<file path="config.mk">
export PLATFORM = asap7
export DESIGN_NAME = alu_op_sequencer
export DESIGN_NICKNAME = d
export VERILOG_FILES = /design/src/rtl/alu_seq_pkg.sv /design/src/rtl/sync_fifo.sv /design/src/rtl/alu_op_sequencer.sv
export SDC_FILE = /design/constraint.sdc
export NUM_CORES = 1
export LEC_CHECK = 0
export ABC_AREA = 1
export BUFFER_PORTS_ARGS = -buffer_cell BUFx2_ASAP7_75t_R
export CELL_PAD_IN_SITES_DETAIL_PLACEMENT = 0
export CELL_PAD_IN_SITES_GLOBAL_PLACEMENT = 1
export CORE_MARGIN = 1.5
export CORE_UTILIZATION = 49
export CORNER = TC
export CTS_BUF_LIST = BUFx8_ASAP7_75t_R
export CTS_CLUSTER_DIAMETER = 15
export DETAILED_ROUTE_END_ITERATION = 10
export PLACE_DENSITY_LB_ADDON = 0.1
export REMOVE_ABC_BUFFERS = 1
export SLEW_MARGIN = 20
export SYNTH_ARGS = -nofsm -noshare
export SYNTH_HDL_FRONTEND = slang
export SYNTH_SLANG_ARGS = --single-unit
export TNS_END_PERCENT = 10
</file>
<file path="constraint.sdc">
# times in ps, capacitances in fF
create_clock -name clk -period 300 [get_ports clk]
set_clock_uncertainty 5 [all_clocks]
set_input_delay 0 -clock clk [delete_from_list [all_inputs] [get_ports clk]]
set_output_delay 0 -clock clk [all_outputs]
set_load 10 [all_outputs]
</file>
<file path="src/rtl/alu_seq_pkg.sv">
// Shared widths, opcode names and the command/result record layouts for the
// ALU operand sequencer.
package alu_seq_pkg;
  localparam int DEF_DW = 16;
  localparam int DEF_SW = 3;

  localparam logic [DEF_SW-1:0] SEL_OP0 = 3'b000;
  localparam logic [DEF_SW-1:0] SEL_OP1 = 3'b001;
  localparam logic [DEF_SW-1:0] SEL_OP2 = 3'b010;
  localparam logic [DEF_SW-1:0] SEL_OP3 = 3'b011;
  localparam logic [DEF_SW-1:0] SEL_OP4 = 3'b100;
  localparam logic [DEF_SW-1:0] SEL_OP5 = 3'b101;
  localparam logic [DEF_SW-1:0] SEL_OP6 = 3'b110;
  localparam logic [DEF_SW-1:0] SEL_OP7 = 3'b111;

  typedef struct packed {
    logic [DEF_DW-1:0] a;
    logic [DEF_DW-1:0] b;
    logic [DEF_SW-1:0] sel;
  } cmd_t;

  typedef struct packed {
    logic [DEF_DW-1:0] q;
    logic [DEF_SW-1:0] sel;
  } res_t;
endpackage

</file>
<file path="src/rtl/sync_fifo.sv">
// Single-clock FIFO with synchronous reset; head reads as zero while empty.
// Push on a full FIFO is accepted only when a pop happens in the same cycle.
module sync_fifo #(
  parameter int WIDTH = 8,
  parameter int DEPTH = 4
) (
  input  logic                     clk,
  input  logic                     reset,
  input  logic                     push,
  input  logic [WIDTH-1:0]         din,
  input  logic                     pop,
  output logic [WIDTH-1:0]         dout,
  output logic                     full,
  output logic                     empty,
  output logic [$clog2(DEPTH):0]   count
);
  localparam int AW = $clog2(DEPTH);

  logic [WIDTH-1:0] mem [DEPTH];
  logic [AW-1:0]    wptr, rptr;
  logic             do_push, do_pop;

  assign full    = (count == (AW+1)'(DEPTH));
  assign empty   = (count == '0);
  assign do_pop  = pop && !empty;
  assign do_push = push && (!full || do_pop);
  assign dout    = empty ? '0 : mem[rptr];

  always_ff @(posedge clk) begin
    if (do_push) mem[wptr] <= din;
  end

  always_ff @(posedge clk) begin
    if (reset) begin
      wptr  <= '0;
      rptr  <= '0;
      count <= '0;
    end else begin
      if (do_push) wptr <= wptr + AW'(1);
      if (do_pop)  rptr <= rptr + AW'(1);
      case ({do_push, do_pop})
        2'b10:   count <= count + (AW+1)'(1);
        2'b01:   count <= count - (AW+1)'(1);
        default: count <= count;
      endcase
    end
  end
endmodule

</file>
<file path="src/rtl/alu_op_sequencer.sv">
// Feeds queued operand commands into a clocked ALU one per cycle and returns
// each q, tagged with its sel, in issue order through a result FIFO.
module alu_op_sequencer
  import alu_seq_pkg::*;
#(
  parameter int DW      = DEF_DW,
  parameter int SW      = DEF_SW,
  parameter int ALU_LAT = 1,
  parameter int CDEPTH  = 4,
  parameter int RDEPTH  = 4
) (
  input  logic          clk,
  input  logic          reset,
  input  logic          cmd_valid,
  output logic          cmd_ready,
  input  logic [DW-1:0] cmd_a,
  input  logic [DW-1:0] cmd_b,
  input  logic [SW-1:0] cmd_sel,
  output logic [DW-1:0] alu_a,
  output logic [DW-1:0] alu_b,
  output logic [SW-1:0] alu_sel,
  input  logic [DW-1:0] alu_q,
  output logic          res_valid,
  input  logic          res_ready,
  output logic [DW-1:0] res_q,
  output logic [SW-1:0] res_sel,
  output logic          busy,
  output logic [15:0]   issue_cnt
);
  localparam int CW = 2*DW + SW;
  localparam int RW = DW + SW;

  logic [CW-1:0]               cmd_head;
  logic                        cmd_full, cmd_empty;
  logic [$clog2(CDEPTH):0]     cmd_count;
  logic [RW-1:0]               res_head;
  logic                        res_full, res_empty;
  logic [$clog2(RDEPTH):0]     res_count;
  logic                        issue, credit, res_pop;
  int                          inflight;
  logic                        unused_ok;

  // Stage 0 is the op sitting on alu_*; stage ALU_LAT is the one whose q is
  // on alu_q now, since the ALU registers its result ALU_LAT edges later.
  logic [ALU_LAT:0]            vld_pipe;
  logic [ALU_LAT:0][SW-1:0]    sel_pipe;

  assign cmd_ready = !cmd_full && !reset;

  sync_fifo #(.WIDTH(CW), .DEPTH(CDEPTH)) u_cmd_fifo (
    .clk   (clk),
    .reset (reset),
    .push  (cmd_valid && cmd_ready),
    .din   ({cmd_a, cmd_b, cmd_sel}),
    .pop   (issue),
    .dout  (cmd_head),
    .full  (cmd_full),
    .empty (cmd_empty),
    .count (cmd_count)
  );

  // Every op in the pipe owns a result slot; a same-cycle pop is not counted
  // so res_ready has no combinational path into issue.
  assign inflight = $countones(vld_pipe);
  assign credit   = (int'(res_count) + inflight) < RDEPTH;
  assign issue    = !cmd_empty && credit;

  always_ff @(posedge clk) begin
    if (reset) begin
      alu_a     <= '0;
      alu_b     <= '0;
      alu_sel   <= '0;
      vld_pipe  <= '0;
      sel_pipe  <= '0;
      issue_cnt <= '0;
    end else begin
      vld_pipe <= {vld_pipe[ALU_LAT-1:0], issue};
      sel_pipe <= {sel_pipe[ALU_LAT-1:0], cmd_head[SW-1:0]};
      if (issue) begin
        {alu_a, alu_b, alu_sel} <= cmd_head;
        issue_cnt               <= issue_cnt + 16'd1;
      end
    end
  end

  assign res_pop = !res_empty && res_ready;

  sync_fifo #(.WIDTH(RW), .DEPTH(RDEPTH)) u_res_fifo (
    .clk   (clk),
    .reset (reset),
    .push  (vld_pipe[ALU_LAT]),
    .din   ({alu_q, sel_pipe[ALU_LAT]}),
    .pop   (res_pop),
    .dout  (res_head),
    .full  (res_full),
    .empty (res_empty),
    .count (res_count)
  );

  assign res_valid        = !res_empty;
  assign {res_q, res_sel} = res_head;
  assign busy             = !cmd_empty || (|vld_pipe) || !res_empty;

  assign unused_ok = &{1'b0, res_full, cmd_count};
endmodule

</file>
==> metrics, run 1 <==
routability cong. 0.5302; transition time of the tightest slew-check pin between 150 and 200 ps; largest fanout on the critical path 38; cell types occupying the most area after synthesis DFFHQNx1_ASAP7_75t_R 45%, NOR2x1_ASAP7_75t_R 9.6%, NAND2x1_ASAP7_75t_R 7.8%, AO21x1_ASAP7_75t_R 6.8%, AO21x2_ASAP7_75t_R 6.7%; max-slew violation count 0; ys async rst share 0; number of iterations in the first detailed-routing pass 4; Post-Synthesis Mean Instance Area around 0.14 sq um; P_leak between 0.2 and 0.25 uW; Worst Path Required approximately 360 ps; port buffer count about 130; count of standard-cell rows 72; Layout Nets 1795; share of the synthesized netlist area taken by xor and xnor gates 0.003375; most area-hungry cell type in the Yosys netlist DFFHQNx1_ASAP7_75t_R; via count of the first global-routing pass approximately 12000; Die W 22.69 um; detailed-route wire length per cell roughly 1.9 um; top achievable clock speed between 3 and 4 GHz; total number of clock tree sinks 293; detailed router's first-iteration violation count between 150 and 200; vertical die dimension 22.69 um; Routed M2 length approximately 1600 um; ratio of total power to cell area 25270 nW/um^2; count of H-tree levels built during CTS 2; worst-skew pair later-pin latency approximately 82 ps; standard cell core area ~380 sq um; RSZ-0062 raised after global routing yes; number of warning messages in the yosys log 1; GR Util All Layers 0.08643; number of diodes added for antenna fixing 0; clock tree from TritonCTS built; initial standard-cell utilization of the core 0.4974; synth-to-layout area growth 17.72%; Die Footprint roughly 520 sq um; complex-gate fraction of the synthesized area 0.2650; number of standard cells after synthesis 1400; top-level I/O count ~130; detailed-route wire length roughly 3700 um; most frequent cell after synthesis DFFHQNx1_ASAP7_75t_R; routed via count 12770; maximum ir drop on the vdd rail slightly below 7 mV; Detailed Place HPWL between 2000 and 2500 um; adder-cell area share of the yosys netlist 0; critical register-to-register path startpoint u_res_fifo.count[0]; top_reg_cell synth DFFHQNx1_ASAP7_75t_R; status complete, but fails checks; dominant combinational cell family by area after synthesis compound AO/OA/AOI/OAI gates; max-capacitance violation count 0; worst setup path startpoint u_res_fifo.count[0]; Root Driver BUFx8_ASAP7_75t_R; TritonCTS Buffers 37; final design area excluding fillers about 220 sq um; first-pass GRT wire length between 5000 and 6000 um; Synth Register Bits approximately 290; Worst Path Class, Setup flop to flop; maximum number of pins on one net before global-route repair 58; DRC violation count after routing 0; M4 wire len 228 um; hold path startpoint cmd_valid; Crit. End Element flop; clock-pin transition on the worst setup and hold timing paths about 15 ps; Max transition margin 0.4668; failing checks negative setup slack; final worst-path setup slack -0.08055 ps; signal arrival time at the worst endpoint between 300 and 400 ps; layout filler cell count between 2000 and 2500; area share of and/or/nand/nor cells after synthesis 0.2035; average vias per placed instance between 6 and 7; fraction of layout cells with a size suffix above 1 0.4066; cell area after synthesis 190.1 sq um; count of unique library cells instantiated by Yosys 32; total global routing overflow 0; Antenna Violating Nets Remaining 0; M3 wirelength from detailed routing 1770 um; classification of the worst-slack hold path primary input to flop; minimum clock period after layout 300.1 ps; share of the clock period used by the worst path 1.000; share of the synthesized area in the top cell type 0.4495; Final Util 0.5855; top post-synthesis cells by count 293 x DFFHQNx1_ASAP7_75t_R, 209 x NOR2x1_ASAP7_75t_R, 169 x NAND2x1_ASAP7_75t_R; setup_tns -0.09046 ps; startpoint class of the critical path flop; Longest Clk Path Bufs 3; Seq/Total Area, Yosys 0.4495; Area after DPL 196.8 sq um; setup-violating endpoint count in the final report 2; final number of hold-violating endpoints 0
[repair_timing]
| item | 4_1_cts | 5_1_grt |
|---|---|---|
| pin swaps | 1 | 7 |
| hold buffers | 226 | 1 |
| hold endpoints to repair | 228 | 1 |
| gates resized for setup | 44 | 26 |
| setup buffers | 4 | 1 |
| cloned | 0 | 1 |
| endpoints found under the setup margin | 20 | 29 |
[registers in the layout (all words and copies together) (netlist names), named ones only]
| signal | cells |
|---|---|
| u_cmd_fifo.wptr | 2 |
| u_cmd_fifo.mem | 140 |
| alu_sel | 3 |
| u_res_fifo.count | 3 |
| u_res_fifo.mem | 76 |
| sel_pipe | 6 |
| u_cmd_fifo.rptr | 2 |
| u_res_fifo.wptr | 2 |
| alu_b | 16 |
| u_res_fifo.rptr | 2 |
| issue_cnt | 16 |
| u_cmd_fifo.count | 3 |
| vld_pipe | 2 |
| alu_a | 16 |
[report_power, final]
group | internal [uW] | switching (uW)
clock network | 494 | 402
logic | 1180 | 1360
registers | 1920 | 291
total | 3600 | 2050
[cell families after synthesis]
logic type,after synthesis
buf+inv,176
compound gates,496
simple gates,431
flops,293
xor+xnor,4
[final timing paths]
path	to	slack, ps	cells after the start
worst min-delay path	u_cmd_fifo.count[2]	6	8
worst max-delay path	u_res_fifo.mem[1][18]	-0.08	8
worst max register to register	u_res_fifo.mem[1][18]	-0.08	8
worst min register to register	sel_pipe[3]	43	1
[per-layer routing]
layer,vias to the layer above,track usage,share of wire
M7,-,0,0
M6,0,0,0
M5,0,0.02064,0.032
M4,114,0.02515,0.062
M3,432,0.1751,0.48
M2,6897,0.2002,0.43
M1,5327,-,-
[stage by stage]
| stage | hold slack [ps] | std cells | setup slack, ps | total power (uW) |
|---|---|---|---|---|
| global placement | 25.37 | 1612 | 17.43 | 4643 |
| global route | 2.304 | 1905 | -3.919 | 5849 |
| CTS | 0.1159 | 1902 | -3.792 | 5651 |
| detailed placement | 25.55 | 1612 | 14.01 | 4647 |
| finish | 5.661 | 1905 | -0.08055 | 5653 |
| floorplan | -10.29 | 1300 | -480.3 | 4272 |
[layout make-up]
class	count	area, sq um	share of cell area
clock inverter	17	0.7727	0.003454
timing repair buffer	401	32.60	0.1457
multi-input combinational	931	89.68	0.4008
inverter	76	3.499	0.01564
sequential	293	85.47	0.3820
tap	144	4.199	0.01877
clock buffer	43	7.523	0.03362
[critical path: stages, from the launching register on]
cell	delay (ps)
DFFHQNx1_ASAP7_75t_R	57
BUFx3_ASAP7_75t_R	28
AND2x2_ASAP7_75t_R	22
AOI21x1_ASAP7_75t_R	30
AND2x4_ASAP7_75t_R	32
NAND2x1_ASAP7_75t_R	11
BUFx6f_ASAP7_75t_R	31
NAND2x1_ASAP7_75t_R	25
OA21x2_ASAP7_75t_R	24
[layout by cell type (no fill, tap or decap), types with 2 or more instances in the layout]
master,count
NAND3x1_ASAP7_75t_R,5
BUFx4f_ASAP7_75t_R,5
BUFx2_ASAP7_75t_R,336
OAI21x1_ASAP7_75t_R,13
AND2x2_ASAP7_75t_R,12
AO21x1_ASAP7_75t_R,148
AOI21x1_ASAP7_75t_R,61
BUFx3_ASAP7_75t_R,25
NOR3x1_ASAP7_75t_R,4
OR3x1_ASAP7_75t_R,5
INVx1_ASAP7_75t_R,84
OA21x2_ASAP7_75t_R,112
AND3x1_ASAP7_75t_R,19
NOR2x2_ASAP7_75t_R,3
INVx2_ASAP7_75t_R,5
INVx3_ASAP7_75t_R,3
DFFHQNx1_ASAP7_75t_R,292
XOR2x2_ASAP7_75t_R,4
AND4x1_ASAP7_75t_R,2
NAND2x1_ASAP7_75t_R,169
BUFx8_ASAP7_75t_R,43
NOR2x1_ASAP7_75t_R,209
BUFx10_ASAP7_75t_R,4
AO32x1_ASAP7_75t_R,32
AO21x2_ASAP7_75t_R,124
OA211x2_ASAP7_75t_R,3
BUFx6f_ASAP7_75t_R,31
(Power assumes the default switching activity.)
==> run 2, diff against run 1 <==
--- a/config.mk
+++ b/config.mk
@@ -7,6 +7,7 @@
 export LEC_CHECK = 0
 export ABC_AREA = 1
 export BUFFER_PORTS_ARGS = -buffer_cell BUFx2_ASAP7_75t_R
+export CAP_MARGIN = 10
 export CELL_PAD_IN_SITES_DETAIL_PLACEMENT = 0
 export CELL_PAD_IN_SITES_GLOBAL_PLACEMENT = 1
 export CORE_MARGIN = 1.5
@@ -16,6 +17,7 @@
 export CTS_CLUSTER_DIAMETER = 15
 export DETAILED_ROUTE_END_ITERATION = 10
 export PLACE_DENSITY_LB_ADDON = 0.1
+export RECOVER_POWER = 100
 export REMOVE_ABC_BUFFERS = 1
 export SLEW_MARGIN = 20
 export SYNTH_ARGS = -nofsm -noshare
==> metrics, run 2 (same netlist as run 1, synthesis figures left out) <==
status completed; Area after DPL 196.8 sq um; total global routing overflow 0; register cell area after layout between 80 and 90 sq um; detailed-route wire length per cell around 1.9 um; fraction of layout cells with a size suffix above 1 0.4066; Root Driver BUFx8_ASAP7_75t_R; GR Util All Layers 0.08643; first-pass GRT wire length 5914 um; flip-flop count of the largest register, all copies and words added 140; layout filler cell count around 2100; minimum clock period after layout around 300 ps; Layout Nets 1795; most common cell after layout, fill and taps aside BUFx2_ASAP7_75t_R; initial standard-cell utilization of the core 0.4974; routability cong. about 0.53; vertical die dimension 22.69 um; Final Util 0.5853; setup-violating endpoint count in the final report 0; count of standard-cell rows ~70; Longest Clk Path Bufs 3; tightest hold margin between 5 and 6 ps; synth-to-layout area growth 17.67%; clock-pin transition on the worst setup and hold timing paths 15 ps; sequential power share 0.392; Net Sw Frac 0.3635; worst-skew pair later-pin latency approximately 82 ps; clock tree from TritonCTS built; combined area of the multi-input logic cells about 90 sq um; startpoint class of the critical path flop; signal arrival time at the worst endpoint approximately 360 ps; DRC violation count after routing 0; max-capacitance violation count 0; highest-count cells in the layout ignoring fill and taps 343 x BUFx2_ASAP7_75t_R, 292 x DFFHQNx1_ASAP7_75t_R, 209 x NOR2x1_ASAP7_75t_R, 169 x NAND2x1_ASAP7_75t_R, 148 x AO21x1_ASAP7_75t_R; clock group share of total power 0.159; maximum number of pins on one net before global-route repair 58; Detailed Place HPWL 2331 um; classification of the worst-slack hold path primary input to flop; Worst Path Class, Setup flop to flop; largest reg by FF count u_cmd_fifo.mem; share of the clock period used by the worst path 0.9997; standard cell core area about 380 sq um; maximum ir drop on the vdd rail ~6.9 mV; final design area excluding fillers between 200 and 250 sq um; RSZ-0062 raised after global routing yes; number of iterations in the first detailed-routing pass 4; P_leak around 0.2 uW; Max transition margin 0.4569; Die W roughly 23 um; top-level I/O count ~130; total number of clock tree sinks just under 300; Antenna Violating Nets Remaining 0; port buffer count 127; Switching Power slightly above 2000 uW; average vias per placed instance 6.700; largest fanout on the critical path 38; via count of the first global-routing pass about 12000; Logic pwr share 0.449; Worst Path Required about 360 ps; transition time of the tightest slew-check pin approximately 170 ps; Crit. End Element flop; detailed router's first-iteration violation count roughly 170; ratio of total power to cell area between 20000 and 30000 nW/um^2; routed via count approximately 13000; top achievable clock speed roughly 3.3 GHz; Die Footprint ~520 sq um; TritonCTS Buffers 37; number of diodes added for antenna fixing 0; detailed-route wire length roughly 3700 um; count of H-tree levels built during CTS 2; Power Internal ~3600 uW; top flop regs u_cmd_fifo.mem (140), u_res_fifo.mem (76); final number of hold-violating endpoints 0; max-slew violation count 0
## run 2: changes by cell type in the layout (fill, tap and decap cells not counted)
cell               delta
BUFx2_ASAP7_75t_R     +7
BUFx3_ASAP7_75t_R     -7
## run 2: worst max-delay path, stage by stage, from the launching register on
cell and delay [ps]:
DFFHQNx1_ASAP7_75t_R 57, BUFx3_ASAP7_75t_R 28, AND2x2_ASAP7_75t_R 22, AOI21x1_ASAP7_75t_R 30, AND2x4_ASAP7_75t_R 32, NAND2x1_ASAP7_75t_R 11
BUFx6f_ASAP7_75t_R 31, NAND2x1_ASAP7_75t_R 25, OA21x2_ASAP7_75t_R 24
## run 2: power by group through the flow
stage	combinational (uW)	clock [uW]	sequential, uW
after floorplan	1990	0	2290
after global placement	2390	0	2260
after detailed placement	2390	0	2260
after CTS	2530	910	2220
after global routing	2660	950	2240
final	2540	896	2210
## run 2: per-layer routing
layer | part of all wire | routed length, um | global-route usage
M7 | 0 | 0 | 0
M6 | 0 | 0 | 0
M5 | 0.032 | 120 | 0.02064
M4 | 0.062 | 229 | 0.02515
M3 | 0.48 | 1770 | 0.1751
M2 | 0.43 | 1578 | 0.2002
## run 2: path summary, 6_finish.rpt
| kind | start | to | slack (ps) | cells after the start |
|---|---|---|---|---|
| worst min-delay path | cmd_valid | u_cmd_fifo.count[2] | 6 | 8 |
| worst max-delay path | u_res_fifo.count[0] | u_res_fifo.mem[1][18] | 0.09 | 8 |
| worst max register to register | u_res_fifo.count[0] | u_res_fifo.mem[1][18] | 0.09 | 8 |
| worst min register to register | sel_pipe[0] | sel_pipe[3] | 43 | 1 |
## run 2: repair_timing
item                       CTS  global route
gates cloned                 0             1
pin swaps                    1             7
resized for setup           44            26
hold buffers               226             1
setup buffers                4             1
setup endpoints to repair   20            29
hold endpoints to repair   228             1
## run 2: stage by stage
| step | worst slack (ps) | setup TNS (ps) | std cells | total power (uW) |
|---|---|---|---|---|
| after detailed placement | 14.01 | 0 | 1612 | 4647 |
| after global placement | 17.43 | 0 | 1612 | 4643 |
| final | 0.08951 | 0 | 1905 | 5648 |
| after floorplan | -480.3 | -49712 | 1300 | 4272 |
| after global routing | -3.919 | -50.27 | 1905 | 5844 |
| after CTS | -3.792 | -29.95 | 1902 | 5651 |
## run 2: layout make-up
type,instances,share of cell area
clock buffer,43,0.03364
tap,144,0.01878
multi-input combinational,931,0.4010
inverter,76,0.01565
timing repair buffer,401,0.1453
clock inverter,17,0.003455
sequential,293,0.3822
==> run 3, diff against run 2 <==
--- a/config.mk
+++ b/config.mk
@@ -19,6 +19,7 @@
 export PLACE_DENSITY_LB_ADDON = 0.1
 export RECOVER_POWER = 100
 export REMOVE_ABC_BUFFERS = 1
+export SETUP_SLACK_MARGIN = 50.0
 export SLEW_MARGIN = 20
 export SYNTH_ARGS = -nofsm -noshare
 export SYNTH_HDL_FRONTEND = slang
==> metrics, run 3 (same netlist as run 1, synthesis figures left out) <==
layout filler cell count 2006; first-pass GRT wire length 5966 um; GR Util All Layers 0.08739; Layout Nets 1806; port buffer count approximately 130; most common cell after layout, fill and taps aside BUFx2_ASAP7_75t_R; maximum number of pins on one net before global-route repair between 50 and 60; final worst-path setup slack 3.377 ps; routed via count approximately 13000; Max transition margin 0.4411; standard cell core area roughly 380 sq um; Routed M2 length about 1600 um; number of iterations in the first detailed-routing pass 4; status completed; max-slew violation count 0; maximum ir drop on the vdd rail approximately 7.4 mV; total global routing overflow 0; classification of the worst-slack hold path primary input to flop; Antenna Violating Nets Remaining 0; largest incremental delay on the critical path 73 ps; DRC violation count after routing 0; M3 wirelength from detailed routing between 1500 and 2000 um; M4 wire len between 200 and 250 um; setup_tns 0 ps; detailed router's first-iteration violation count roughly 190; total power consumption of the routed design 5993 uW; total number of clock tree sinks 293; ratio of total power to cell area 24800 nW/um^2; Die W about 23 um; Root Driver BUFx8_ASAP7_75t_R; sequential power share 0.388; TritonCTS Buffers 37; number of diodes added for antenna fixing 0; top achievable clock speed about 3.4 GHz; startpoint class of the critical path flop; transition time of the tightest slew-check pin roughly 180 ps; register cell area after layout around 85 sq um; count of cells along the worst hold path 5; final design area excluding fillers roughly 240 sq um; clock-pin transition on the worst setup and hold timing paths approximately 15 ps; combined area of the multi-input logic cells around 100 sq um; setup-violating endpoint count in the final report 0; Switching Power around 2200 uW; Worst Path Required between 300 and 400 ps; max-capacitance violation count 0; average vias per placed instance 6.740; clock tree from TritonCTS built; worst path cell trace BUFx2 > BUFx12f > AOI21x1 > AO32x1 > OA21x2; path depth of the worst reg2reg path 5; sum of buffers and inverters on the critical path 2; Area after DPL just under 200 sq um; highest-count cells in the layout ignoring fill and taps 327 x BUFx2_ASAP7_75t_R, 292 x DFFHQNx1_ASAP7_75t_R, 178 x NOR2x2_ASAP7_75t_R, 148 x AO21x1_ASAP7_75t_R; Power Internal around 3800 uW; tightest hold margin around 2.3 ps; fraction of layout cells with a size suffix above 1 0.5389; critical path's slowest cell DFFHQNx3_ASAP7_75t_R; flip-flop count of the largest register, all copies and words added 140; RSZ-0062 raised after global routing yes; share of the clock period used by the worst path 0.9887; worst-skew pair later-pin latency a little over 80 ps; initial standard-cell utilization of the core 0.4974; count of standard-cell rows 72; Longest Clk Path Bufs 3; gate family responsible for the most delay along the worst path buffers and inverters; vertical die dimension 22.69 um; signal arrival time at the worst endpoint roughly 360 ps; largest reg by FF count u_cmd_fifo.mem; synth-to-layout area growth 27.16%; Net Sw Frac 0.3703; minimum clock period after layout between 200 and 300 ps; Crit path depth 5; Worst Path Class, Setup flop to flop; detailed-route wire length 3791 um; largest fanout on the critical path 28; detailed-route wire length per cell about 2.0 um; clock group share of total power 0.149; Crit. End Element flop; top flop regs u_cmd_fifo.mem (140), u_res_fifo.mem (76); via count of the first global-routing pass roughly 12000; worst slack at placement 14.01 ps; P_leak 0.2290 uW; Detailed Place HPWL between 2000 and 2500 um; routability cong. between 0.5 and 0.6; final number of hold-violating endpoints 0; Die Footprint just over 500 sq um; Logic pwr share 0.463; count of H-tree levels built during CTS 2; top-level I/O count between 100 and 150
run 3: through the flow:
stage / instances / util
finish: 1916 / 0.6325
global placement: 1612 / 0.5150
global route: 1916 / 0.6325
floorplan: 1300 / -
detailed placement: 1612 / 0.5150
CTS: 1907 / 0.5877
run 3: final timing paths:
| path | from | slack, ps | endpoint |
|---|---|---|---|
| worst max-delay path | flop | 3 | alu_b[15] |
| worst min-delay path | reset | 2 | issue_cnt[6] |
| worst max register to register | flop | 3 | alu_b[15] |
| worst min register to register | sel_pipe[0] | 43 | sel_pipe[3] |
run 3: metal layers:
layer | global-route usage | share of wire
M7 | 0 | 0
M6 | 0 | 0
M5 | 0.02064 | 0.031
M4 | 0.02583 | 0.059
M3 | 0.1779 | 0.50
M2 | 0.2013 | 0.41
run 3: layout make-up:
class | instances | area share
Timing Repair Buffer | 412 | 0.1524
Inverter | 76 | 0.01466
Tap cell | 144 | 0.01737
Multi-Input combinational cell | 931 | 0.4276
Clock buffer | 43 | 0.03113
Clock inverter | 17 | 0.003197
Sequential cell | 293 | 0.3536
run 3: tightest hold or removal path, delay by kind of cell:
kind                   cells  cell delay [ps]
buffers and inverters      4               87
AOI/OAI and AO/OA          1               14
run 3: repair_timing:
| item | 4_1_cts | 5_1_grt |
|---|---|---|
| setup buffers | 23 | 5 |
| endpoints found under the hold margin | 228 | 0 |
| resized for setup | 78 | 317 |
| hold buffers | 210 | 0 |
| pin swaps | 9 | 129 |
| endpoints found under the setup margin | 294 | 297 |
| cloned | 2 | 4 |
run 3: power by group through the flow:
stage          Sequential, uW  Clock [uW]  Combinational, uW
3_3_place_gp             2260           0               2390
2_1_floorplan            2290           0               1990
4_1_cts                  2210         910               2580
3_5_place_dp             2260           0               2390
5_1_grt                  2350         950               2890
6_report                 2320         895               2770
